File: src/rtl/serial_magnitude_comparator.sv
// Bit-serial magnitude comparator: takes X/Y one bit pair per cycle
// over a valid/ready stream and reports one-hot X>Y, X==Y, X<Y.
//
// Ports:
//   inClk, inRstN       clock, async active-low reset
//   inStart             begin (or restart) a comparison
//   inValid             inBitX/inBitY hold a bit pair this cycle
//   inBitX, inBitY      serial operand bits
//   outReady            bit pair accepted this cycle when inValid
//   outBusy             comparison in progress
//   outCount            bit pairs accepted so far
//   outDone             1-cycle pulse, result flags updated
//   outBig/outSame/outSmall  result of last completed comparison
module serial_magnitude_comparator #(
  parameter int WIDTH     = 2,
  parameter bit MSB_FIRST = 1'b1,
  localparam int CW       = $clog2(WIDTH + 1)
) (
  input  logic          inClk,
  input  logic          inRstN,
  input  logic          inStart,
  input  logic          inValid,
  input  logic          inBitX,
  input  logic          inBitY,
  output logic          outReady,
  output logic          outBusy,
  output logic [CW-1:0] outCount,
  output logic          outDone,
  output logic          outBig,
  output logic          outSame,
  output logic          outSmall
);

  typedef enum logic [1:0] {
    S_IDLE,
    S_SHIFT,
    S_DONE
  } state_t;

  typedef enum logic [1:0] {
    D_EQ,
    D_GT,
    D_LT
  } dec_t;

  localparam logic [CW-1:0] LAST_IDX =
    CW'(WIDTH - 1);

  state_t        r_state;
  state_t        w_state_nxt;
  logic [CW-1:0] r_count;
  logic [CW-1:0] w_count_nxt;
  dec_t          r_dec;
  dec_t          w_dec_nxt;
  dec_t          w_dec_upd;
  dec_t          w_pair_dec;
  logic          r_big;
  logic          r_same;
  logic          r_small;

  logic          w_shift;
  logic          w_accept;
  logic          w_last;
  logic          w_diff;
  logic          w_take;

  assign w_shift  = (r_state == S_SHIFT);
  // A restart pulse wins over a pair in the
  // same cycle; that pair is dropped.
  assign w_accept = w_shift & inValid
                  & ~inStart;
  assign w_last   = w_accept
                  & (r_count == LAST_IDX);
  assign w_diff   = inBitX ^ inBitY;

  assign w_pair_dec = inBitX ? D_GT : D_LT;

  // MSB-first: the first difference decides.
  // LSB-first: the latest difference is the
  // most significant one seen, so it wins.
  assign w_take = w_accept & w_diff
                & (!MSB_FIRST || r_dec == D_EQ);

  assign w_dec_upd = w_take ? w_pair_dec
                            : r_dec;

  always_comb begin
    w_state_nxt = r_state;
    w_count_nxt = r_count;
    w_dec_nxt   = r_dec;
    unique case (r_state)
      S_IDLE: begin
        if (inStart) begin
          w_state_nxt = S_SHIFT;
          w_count_nxt = '0;
          w_dec_nxt   = D_EQ;
        end
      end
      S_SHIFT: begin
        if (inStart) begin
          w_count_nxt = '0;
          w_dec_nxt   = D_EQ;
        end else if (w_accept) begin
          w_count_nxt = r_count + 1'b1;
          w_dec_nxt   = w_dec_upd;
          if (w_last) begin
            w_state_nxt = S_DONE;
          end
        end
      end
      S_DONE: begin
        if (inStart) begin
          w_state_nxt = S_SHIFT;
          w_count_nxt = '0;
          w_dec_nxt   = D_EQ;
        end else begin
          w_state_nxt = S_IDLE;
        end
      end
      default: begin
        w_state_nxt = S_IDLE;
      end
    endcase
  end

  always_ff @(posedge inClk or negedge inRstN) begin
    if (!inRstN) begin
      r_state <= S_IDLE;
      r_count <= '0;
      r_dec   <= D_EQ;
    end else begin
      r_state <= w_state_nxt;
      r_count <= w_count_nxt;
      r_dec   <= w_dec_nxt;
    end
  end

  // Flags load with the final decision as the
  // last pair is accepted, so they are valid
  // in the DONE cycle and held afterwards.
  always_ff @(posedge inClk or negedge inRstN) begin
    if (!inRstN) begin
      r_big   <= 1'b0;
      r_same  <= 1'b0;
      r_small <= 1'b0;
    end else if (w_last) begin
      r_big   <= (w_dec_upd == D_GT);
      r_same  <= (w_dec_upd == D_EQ);
      r_small <= (w_dec_upd == D_LT);
    end
  end

  assign outReady = w_shift;
  assign outBusy  = (r_state != S_IDLE);
  assign outDone  = (r_state == S_DONE);
  assign outCount = r_count;
  assign outBig   = r_big;
  assign outSame  = r_same;
  assign outSmall = r_small;

endmodule

File: config.mk
export PLATFORM = asap7
export DESIGN_NAME = serial_magnitude_comparator
export DESIGN_NICKNAME = d
export VERILOG_FILES = /design/src/rtl/serial_magnitude_comparator.sv
export SDC_FILE = /design/constraint.sdc
export NUM_CORES = 1
export LEC_CHECK = 0
export ABC_AREA = 1
export BUFFER_PORTS_ARGS = -buffer_cell BUFx4_ASAP7_75t_R
export CELL_PAD_IN_SITES_DETAIL_PLACEMENT = 1
export CELL_PAD_IN_SITES_GLOBAL_PLACEMENT = 1
export CORE_MARGIN = 1
export CORE_UTILIZATION = 37
export CORNER = TC
export CTS_CLUSTER_DIAMETER = 30
export DETAILED_ROUTE_END_ITERATION = 10
export PLACE_DENSITY = 0.81
export SYNTH_ARGS = -nofsm -noshare
export SYNTH_HDL_FRONTEND = slang
export SYNTH_SLANG_ARGS = --single-unit
File: constraint.sdc
# times in ps, capacitances in fF
create_clock -name inClk -period 220 [get_ports inClk]
set_input_delay 33 -clock inClk [delete_from_list [all_inputs] [get_ports inClk]]
set_output_delay 33 -clock inClk [all_outputs]
set_load 5 [all_outputs]
==> metrics.cfg, run 1 <==
[outcome]
outcome = finished clean

[sta]
max_freq_mhz = 4610
fin_crit_ps = 217
worst_hold_slack_ps = 5.41
rsz0062_at_grt = true
final-hold-violation-count = 0
skew_ps = 2.55
fin_crit_sh_pct = 98.5
tightest_slew_ps = 56.2
fin_ws_ps = 3.22
slew_headroom_pct = 82.4
setup_viol = 0
slew_violations = 0

[clock_tree]
cts_sinks = 9
root_buffer = BUFx2
cts-buffers-inserted = 3
clkTransAtPathRegs_ps = 19
htree_num_levels = 1
insertion_delay_ps = 39
cts_buffer_depth = 2
tritoncts = built

[synthesis]
postSynthAreaPerCell_sq_um = 0.144
synth_area_leaders = DFFASRHQNx1 44%, NAND2x1 7.9%, AOI21x1 6.0%
synth_xor_area_share_pct = 2.06
synth_top_area_share_pct = 43.8
synth_top_area_cell = DFFASRHQNx1
synthFlopType = DFFASRHQNx1
synthDistinctLibCells = 22
synth-compound-area-share_pct = 19.5
ys.warnings.count = 1
synthAdderAreaFrac_pct = 0
synthesis.area_sq_um = 7.79
yosysSeqAreaShare_pct = 43.8
synth_comb_area_leader = simple AND/OR/NAND/NOR gates
synth.most_common_cell = DFFASRHQNx1
synth_commonest_cells = 9 x DFFASRHQNx1, 7 x INVx1, 7 x NAND2x1
async_flop_share_pct = 100
synth_seq_cells = 9
syn_inst = 54
synthSimpleGateAreaFrac_pct = 23.6

[critical_path]
crit_path_start = r_state[1]
cp_data_required_time_ps = 187
r2r_cells = 7
worst_ep_arrival_time_ps = 184
cp-start-kind = flop
path_class = reg2out
reg2reg_to = r_dec[1]
critPathMaxFanout = 4
r2r_setup_slack_ps = 6
timing.rr.start = r_state[0]
end_kind = primary output

[route]
num_vias = 587
postRouteAntennaNets = 0
wl_um = 153
drt_iter0_markers = 0
drcViolationCount = 0
wl_per_cell_um = 1.26
vias_per_cell = 4.85
dr.pass1.iters = 1

[place]
dp_worst_setup_slack_ps = 3.66
place.gp.congestion = 0.474
post-dp-hpwl_um = 121
placed_area_sq_um = 11.1
portBuffers = 13

[floorplan]
fp.dieH_um = 6.59
die_w_um = 6.59
start_util_pct = 39.7
die-area_sq_um = 43.4
io_pins = 14
coreArea_sq_um = 19.6
fp-row-count = 16

[finish]
num-fill-cells = 152
area_delta_synth_final_pct = 49.2
final_cell_area_sq_um = 11.6
multi_input_area_sq_um = 3.53
nNetsFinal = 96
seq_area_sq_um = 3.41
antenna_cells = 0
drive_gt1_share_pct = 49.4

[power]
p_sw_share_pct = 43.3
pwr-share-comb_pct = 59.0
switchingPower_mw = 0.111
ir_worst_vdd_uv = 7150
power_frac_seq_pct = 27.0
clockPowerShare_pct = 14.0
power.density_nw_per_um2 = 22100
p_int_mw = 0.146
p_leak_nw = 9.43

[grt]
grt_use_total_pct = 4.84
grt_pass1_wl_um = 254
overflow = 0
grt_start_max_net_pins = 10
grt_pass1_vias = 601

[min_path]
hp-class = in2async

[run]
max-cap-violations = 0

==> power by group through the flow <==
stage	sequential [mW]	combinational (mW)	clock, mW
2_1_floorplan	0.0743	0.0865	0
3_3_place_gp	0.0698	0.147	0
3_5_place_dp	0.0705	0.147	0
4_1_cts	0.0696	0.153	0.0366
5_1_grt	0.0702	0.158	0.0384
6_report	0.0694	0.152	0.0360
==> cell usage in the layout, fill, tap and decap left out, types with 2 or more instances in the layout <==
cell,netlist,layout
BUFx6f,1,2
DFFASRHQNx1,9,9
NAND2x1,7,7
AOI21x1,4,4
BUFx3,0,9
INVx1,7,7
BUFx2,0,5
OAI21x1,4,4
NOR2x2,2,2
AND2x2,3,3
INVx4,2,2
TIEHIx1,1,9
OAI22x1,2,2
BUFx4,0,11
INVx2,2,2
==> per-stage QoR <==
step	total power, mW	setup TNS [ps]	instances	util (%)
after global placement	0.216	0	115	56.6
after floorplan	0.161	-35.1	62	-
final	0.257	0	121	59.3
after CTS	0.259	0	121	59.1
after global routing	0.267	-0.450	121	59.3
after detailed placement	0.218	0	115	56.6
==> per-layer routing <==
| metal | vias up | GRT usage [%] | wire (um) |
|---|---|---|---|
| M1 | 228 | - | - |
| M2 | 314 | 9.22 | 54 |
| M3 | 30 | 10.3 | 80 |
| M4 | 15 | 1.39 | 9 |
| M5 | 0 | 2.74 | 8 |
| M6 | 0 | 0 | 0 |
| M7 | - | 0 | 0 |
==> critical path: stages, from the launching register on <==
cell	delay, ps
DFFASRHQNx1	80
BUFx3	31
NOR2x1	12
BUFx6f	20
==> cell type report <==
class	instances	area share (%)
clock buffer	4	2.51
inverter	12	5.77
sequential	9	29.4
multi-input combinational	31	30.4
tie	9	3.39
timing repair buffer	24	20.6
tap	32	8.03
==> flip-flops by register name, summed over array words and instances (netlist names) <==
name and flops:
outSmall 1, r_state 2, outSame 1, outBig 1
outCount 2, r_dec 2
==> what timing repair did <==
item,in CTS,in global routing
pin swaps,0,1
setup endpoints to repair,2,3
hold buffers,1,0
setup buffers,1,0
hold endpoints to repair,9,0
gates resized for setup,2,2
==> worst max-delay path by stage <==
| stage | endpoint | slack [ps] | depth (start not counted) |
|---|---|---|---|
| after global placement | outSame | 6 | 5 |
| final | outDone | 3 | 3 |
| after detailed placement | r_dec[1] | 4 | 7 |
| after floorplan | outSmall | -15 | 7 |
| after CTS | outDone | 0.3 | 3 |
| after global routing | outDone | -0.4 | 3 |
==> cells by family (layout without fill, tap and decap cells) <==
logic type | count (synthesis) | after routing
other | 1 | 9
buffers and inverters | 13 | 40
flip-flops | 9 | 9
AO/OA/AOI/OAI | 13 | 13
AND/OR/NAND/NOR | 17 | 17
XOR/XNOR | 1 | 1
Power figures use the tool's default switching activity.
==> run 2, diff against run 1 <==
--- a/config.mk
+++ b/config.mk
@@ -8,13 +8,13 @@
 export ABC_AREA = 1
 export BUFFER_PORTS_ARGS = -buffer_cell BUFx4_ASAP7_75t_R
 export CELL_PAD_IN_SITES_DETAIL_PLACEMENT = 1
-export CELL_PAD_IN_SITES_GLOBAL_PLACEMENT = 1
+export CELL_PAD_IN_SITES_GLOBAL_PLACEMENT = 2
 export CORE_MARGIN = 1
-export CORE_UTILIZATION = 37
+export CORE_UTILIZATION = 30
 export CORNER = TC
 export CTS_CLUSTER_DIAMETER = 30
 export DETAILED_ROUTE_END_ITERATION = 10
-export PLACE_DENSITY = 0.81
+export PLACE_DENSITY = 0.8
 export SYNTH_ARGS = -nofsm -noshare
 export SYNTH_HDL_FRONTEND = slang
 export SYNTH_SLANG_ARGS = --single-unit
==> run 2 against run 1 <==
Maximum frequency grew 1.5%. Clock power is essentially flat. Highest routed layer unchanged. Critical path depth is the same. Worst hold slack gained 0.72 ps. Worst setup slack gained 3.2 ps. Non-clock buffer count is the same. Sequential share of layout area shrank 0.44 points. Power is essentially flat. Largest cell class unchanged. Clock skew shrank 0.53 ps. Global-route usage shrank 0.78 points. Count of clock-buffer cells in the layout is the same. Critical endpoint unchanged.
==> metrics.cfg, run 2 (synthesis gave the netlist of run 1 again) <==
[floorplan]
io_pins = 14  ; unchanged
fp.dieH_um = 7.09  ; was 6.59 um
fp-row-count = 18  ; was 16
die_w_um = 7.09  ; was 6.59 um
start_util_pct = 31.9  ; was 39.7%
die-area_sq_um = 50.3  ; was 43.4 sq um
coreArea_sq_um = 24.4  ; was 19.6 sq um

[outcome]
outcome = finished clean  ; unchanged

[critical_path]
slowest_delay_ps = 79  ; was 80 ps
path_cells = BUFx3, NOR2x2, BUFx6f  ; was BUFx3, NOR2x1, BUFx6f
crit_path_start = r_state[1]  ; unchanged
critPathMaxFanout = 4  ; unchanged
critPathBufInv = 2  ; unchanged
path_depth = 3  ; unchanged
path_class = reg2out  ; unchanged
cp_data_required_time_ps = 187  ; about the same
cp-start-kind = flop  ; unchanged
end_kind = primary output  ; unchanged
r2r_setup_slack_ps = 7  ; was 6 ps
crit_end = outDone  ; unchanged
reg2reg_to = r_dec[0]  ; was r_dec[1]
path_delay_family = flip-flops  ; unchanged
worst_ep_arrival_time_ps = 181  ; was 184 ps
timing.rr.start = r_state[0]  ; unchanged
r2r_cells = 7  ; unchanged
cp_slowest_cell = DFFASRHQNx1  ; unchanged

[finish]
layout_commonest_cell = BUFx4  ; unchanged
layout_common_cells = 11 x BUFx4, 9 x DFFASRHQNx1, 9 x TIEHIx1, 9 x BUFx3  ; unchanged
final_cell_area_sq_um = 11.8  ; was 11.6 sq um
antenna_cells = 0  ; unchanged
drive_gt1_share_pct = 50.6  ; was 49.4%
area_delta_synth_final_pct = 51.5  ; was 49.2%
nNetsFinal = 96  ; unchanged
fin_cells = 125  ; was 121

[sta]
rsz0062_at_grt = true  ; unchanged
setup_viol = 0  ; unchanged
skew_ps = 2.03  ; was 2.55 ps
max_freq_mhz = 4680  ; was 4610 MHz
slew_violations = 0  ; unchanged
tightest_slew_ps = 53.6  ; was 56.2 ps
fin_crit_sh_pct = 97.1  ; was 98.5%
setup_tns_ps = 0  ; unchanged
fin_crit_ps = 214  ; was 217 ps
final-hold-violation-count = 0  ; unchanged
slew_headroom_pct = 83.2  ; was 82.4%
fin_ws_ps = 6.45  ; was 3.22 ps
worst_hold_slack_ps = 6.13  ; was 5.41 ps

[place]
portBuffers = 13  ; unchanged
placed_area_sq_um = 11.3  ; was 11.1 sq um
place.gp.congestion = 0.468  ; was 0.474
dp_worst_setup_slack_ps = 1.90  ; was 3.66 ps
post-dp-hpwl_um = 128  ; was 121 um
place_inst = 120  ; was 115

[clock_tree]
cts_buffer_depth = 2  ; unchanged
cts_sinks = 9  ; unchanged
root_buffer = BUFx2  ; unchanged
cts-buffers-inserted = 3  ; unchanged
clkTransAtPathRegs_ps = 19  ; about the same
insertion_delay_ps = 39  ; about the same
tritoncts = built  ; unchanged
htree_num_levels = 1  ; unchanged
postCtsSetupBuffers = 0  ; was 1

[grt]
grt_pass1_wl_um = 258  ; was 254 um
grt_start_max_net_pins = 10  ; unchanged
grt_pass1_vias = 599  ; was 601
grt_use_total_pct = 4.07  ; was 4.84%
overflow = 0  ; unchanged

[power]
ir_worst_vdd_uv = 8950  ; was 7150 uV
power.density_nw_per_um2 = 21800  ; was 22,100 nW/um^2
p_leak_nw = 9.48  ; was 9.43 nW

[run]
max-cap-violations = 0  ; unchanged

[route]
drt_iter0_markers = 4  ; was 0
wl_um = 151  ; was 153 um
drt-m2-wl_um = 61  ; was 54 um
wl_per_cell_um = 1.21  ; was 1.26 um
m4WireLength_um = 8  ; was 9 um
postRouteAntennaNets = 0  ; unchanged
topRoutingLayerUsed = M5  ; unchanged
num_vias = 559  ; was 587
vias_per_cell = 4.47  ; was 4.85
drcViolationCount = 0  ; unchanged
dr_wl_m3_um = 74  ; was 80 um
dr.pass1.iters = 2  ; was 1

[min_path]
hp-class = in2async  ; unchanged

## run 2: how the worst min path moves through the flow
| stage | cells past startpoint | to | slack, ps | from |
|---|---|---|---|---|
| after floorplan | 0 | outBig | 12 | inRstN |
| after global placement | 1 | outCount[0] | 35 | inRstN |
| after detailed placement | 1 | outCount[1] | 36 | inRstN |
| after CTS | 2 | outCount[0] | 6 | inRstN |
| after global routing | 2 | outCount[0] | 5 | inRstN |
| final | 2 | outCount[0] | 6 | inRstN |
## run 2: worst reg2reg max path, stage by stage, from the launching register on
cell and delay [ps]:
DFFASRHQNx1 70, BUFx6f 28, NOR2x2 17, NAND3x2 16, NOR2x2 14, AOI21x1 14
BUFx3 23, OAI22x1 13
## run 2: area by class of cell
cell class / instances / area (sq um)
fill: 184 / 12.6
multi-input combinational: 31 / 3.59
sequential: 9 / 3.41
timing repair buffer: 24 / 2.39
tap: 36 / 1.05
inverter: 12 / 0.671
tie: 9 / 0.394
clock buffer: 4 / 0.292
## run 2: stage by stage
step	util, %	power [mW]
global route	48.3	0.266
CTS	47.9	0.257
global placement	46.3	0.219
detailed placement	46.3	0.220
floorplan	-	0.161
finish	48.3	0.257
## run 2: report_power, final
part | internal [mW] | total, mW | switching (mW)
registers | 0.0568 | 0.0689 | 0.0121
clock network | 0.0184 | 0.0362 | 0.0178
logic | 0.0697 | 0.152 | 0.0822
total | 0.145 | 0.257 | 0.112
## run 2: layer usage
layer	up-vias	global-route usage, %
M7	-	0
M4	15	1.67
M6	0	0
M5	0	1.79
M3	20	7.66
M2	297	8.88
M1	227	-
## run 2: what timing repair did
item	CTS	global route
pin swaps	0	1
endpoints found under the hold margin	9	0
setup endpoints to repair	2	6
hold buffers	1	0
resized for setup	2	3
==> run 3, diff against run 2 <==
--- a/config.mk
+++ b/config.mk
@@ -10,11 +10,12 @@
 export CELL_PAD_IN_SITES_DETAIL_PLACEMENT = 1
 export CELL_PAD_IN_SITES_GLOBAL_PLACEMENT = 2
 export CORE_MARGIN = 1
-export CORE_UTILIZATION = 30
+export CORE_UTILIZATION = 25
 export CORNER = TC
 export CTS_CLUSTER_DIAMETER = 30
 export DETAILED_ROUTE_END_ITERATION = 10
-export PLACE_DENSITY = 0.8
+export HOLD_SLACK_MARGIN = 2.0
+export PLACE_DENSITY = 0.7
 export SYNTH_ARGS = -nofsm -noshare
 export SYNTH_HDL_FRONTEND = slang
 export SYNTH_SLANG_ARGS = --single-unit
==> run 3 against run 2 <==
Final cell count up 3.2%. Die area rose by 14%. Maximum frequency down 0.81%. Wire length decreased by 8.6%. Via count shrank 3.0%. Sequential cell count unchanged. Utilization shrank 8.5 points. Critical path type is now reg2reg. Highest routed layer unchanged.
==> metrics.cfg, run 3 (synthesis gave the netlist of run 1 again) <==
[sta]
worst_hold_slack_ps = 6.93  ; was 6.13 ps
setup_tns_ps = 0  ; unchanged
fin_crit_sh_pct = 97.9  ; was 97.1%
max_freq_mhz = 4640  ; was 4680 MHz
tightest_slew_ps = 54.0  ; was 53.6 ps
final-hold-violation-count = 0  ; unchanged
rsz0062_at_grt = true  ; unchanged
slew_violations = 0  ; unchanged
slew_headroom_pct = 83.1  ; was 83.2%
fin_ws_ps = 4.70  ; was 6.45 ps
skew_ps = 2.02  ; was 2.03 ps
setup_viol = 0  ; unchanged
fin_crit_ps = 215  ; was 214 ps

[critical_path]
path_cells = BUFx6f, NOR2x2, NAND3x2, NOR2x2, AOI21x1, BUFx3, OAI22x1  ; was BUFx3, NOR2x2, BUFx6f
crit_top_cell = NOR2x2
worst_ep_arrival_time_ps = 234  ; was 181 ps
cp-start-kind = flop  ; unchanged
cp_slowest_cell = DFFASRHQNx1  ; unchanged
end_kind = flop  ; was primary output
slowest_delay_ps = 70  ; was 79 ps
critPathMaxFanout = 3  ; was 4
cp_data_required_time_ps = 239  ; was 187 ps
path_delay_family = flip-flops  ; unchanged
path_class = reg2reg  ; was reg2out
critPathBufInv = 2  ; unchanged

[clock_tree]
cts_sinks = 9  ; unchanged
clkTransAtPathRegs_ps = 19  ; about the same
cts_buffer_depth = 2  ; unchanged
insertion_delay_ps = 38  ; was 39 ps
htree_num_levels = 1  ; unchanged
tritoncts = built  ; unchanged
cts-buffers-inserted = 3  ; unchanged
root_buffer = BUFx2  ; unchanged

[power]
p_sw_share_pct = 43.0  ; was 43.6%
ir_worst_vdd_uv = 8760  ; was 8950 uV
power_frac_seq_pct = 27.0  ; was 26.8%
clockPowerShare_pct = 13.9  ; was 14.1%
switchingPower_mw = 0.110  ; was 0.112 mW
power.density_nw_per_um2 = 21500  ; was 21,800 nW/um^2
p_int_mw = 0.146  ; was 0.145 mW
p_leak_nw = 9.43  ; was 9.48 nW
pwr-share-comb_pct = 59.1  ; about the same

[route]
wl_um = 138  ; was 151 um
topRoutingLayerUsed = M5  ; unchanged
wl_per_cell_um = 1.07  ; was 1.21 um
drcViolationCount = 0  ; unchanged
drt-m2-wl_um = 59  ; was 61 um
num_vias = 542  ; was 559
m4WireLength_um = 7  ; was 8 um
postRouteAntennaNets = 0  ; unchanged
dr_wl_m3_um = 63  ; was 74 um
drt_iter0_markers = 24  ; was 4
dr.pass1.iters = 2  ; unchanged
vias_per_cell = 4.20  ; was 4.47

[finish]
nNetsFinal = 96  ; unchanged
num-fill-cells = 192  ; was 184
antenna_cells = 0  ; unchanged
layout_commonest_cell = BUFx4  ; unchanged
fin_cells = 129  ; was 125
area_delta_synth_final_pct = 52.2  ; was 51.5%
drive_gt1_share_pct = 49.4  ; was 50.6%
layout_common_cells = 11 x BUFx4, 9 x DFFASRHQNx1, 9 x TIEHIx1, 9 x BUFx3  ; unchanged

[floorplan]
start_util_pct = 26.2  ; was 31.9%
die-area_sq_um = 57.5  ; was 50.3 sq um
coreArea_sq_um = 29.7  ; was 24.4 sq um
die_w_um = 7.58  ; was 7.09 um
io_pins = 14  ; unchanged
fp-row-count = 20  ; was 18
fp.dieH_um = 7.58  ; was 7.09 um

[place]
place_inst = 123  ; was 120
dp_worst_setup_slack_ps = 1.79  ; was 1.90 ps
post-dp-hpwl_um = 122  ; was 128 um
place.gp.congestion = 0.466  ; was 0.468
portBuffers = 13  ; unchanged

[run]
max-cap-violations = 0  ; unchanged

[grt]
grt_start_max_net_pins = 10  ; unchanged
overflow = 0  ; unchanged
grt_pass1_wl_um = 246  ; was 258 um
grt_pass1_vias = 623  ; was 599
grt_use_total_pct = 3.26  ; was 4.07%

[min_path]
hp-class = in2async  ; unchanged

[outcome]
outcome = finished clean  ; unchanged

==> run 3: changes by cell type in the layout (fill, tap and decap cells not counted) <==
cell	change
NOR2x1	+1
NOR2x2	-1
==> run 3: power groups by stage <==
stage	Combinational, mW	Clock (mW)	Sequential [mW]
3_5_place_dp	0.147	0	0.0704
2_1_floorplan	0.0865	0	0.0743
6_report	0.151	0.0355	0.0690
5_1_grt	0.158	0.0377	0.0699
4_1_cts	0.153	0.0361	0.0693
3_3_place_gp	0.147	0	0.0700
==> run 3: per-stage QoR <==
stage | util [%] | instance area [sq um] | power [mW]
after floorplan | - | 8.14 | 0.161
after global placement | 38.1 | 11.3 | 0.217
after detailed placement | 38.1 | 11.3 | 0.218
after CTS | 39.7 | 11.8 | 0.258
after global routing | 39.9 | 11.9 | 0.265
final | 39.9 | 11.9 | 0.255
==> run 3: path summary, 6_finish.rpt <==
kind / slack, ps / from / to / cells after the start
max reg2reg: 5 / r_state[0] / r_dec[0] / 7
min in group inClk: 31 / inValid / r_state[1] / 2
max: 5 / r_state[0] / r_dec[0] / 7
max in group asynchronous: 199 / inRstN / outSmall / 2
min reg2reg: 56 / outSame / outSame / 1
min: 7 / inRstN / r_dec[1] / 2
==> run 3: layout make-up <==
class | instances | area [sq um] | share of cell area [%]
clock buffer | 4 | 0.292 | 2.46
tap | 40 | 1.17 | 9.84
tie | 9 | 0.394 | 3.32
inverter | 12 | 0.671 | 5.66
sequential | 9 | 3.41 | 28.8
multi-input combinational | 31 | 3.53 | 29.8
timing repair buffer | 24 | 2.39 | 20.2
==> run 3: metal layers <==
layer,track usage (%),up-vias
M1,-,227
M2,7.05,287
M3,6.46,20
M4,1.14,8
M5,1.31,0
M6,0,0
M7,0,-
==> run 3: repair_timing <==
item | in CTS | in global routing
pin swaps | 0 | 3
gates resized for setup | 2 | 2
setup endpoints to repair | 2 | 5
hold endpoints to repair | 9 | 0
hold buffers | 1 | 0
setup buffers | 1 | 0
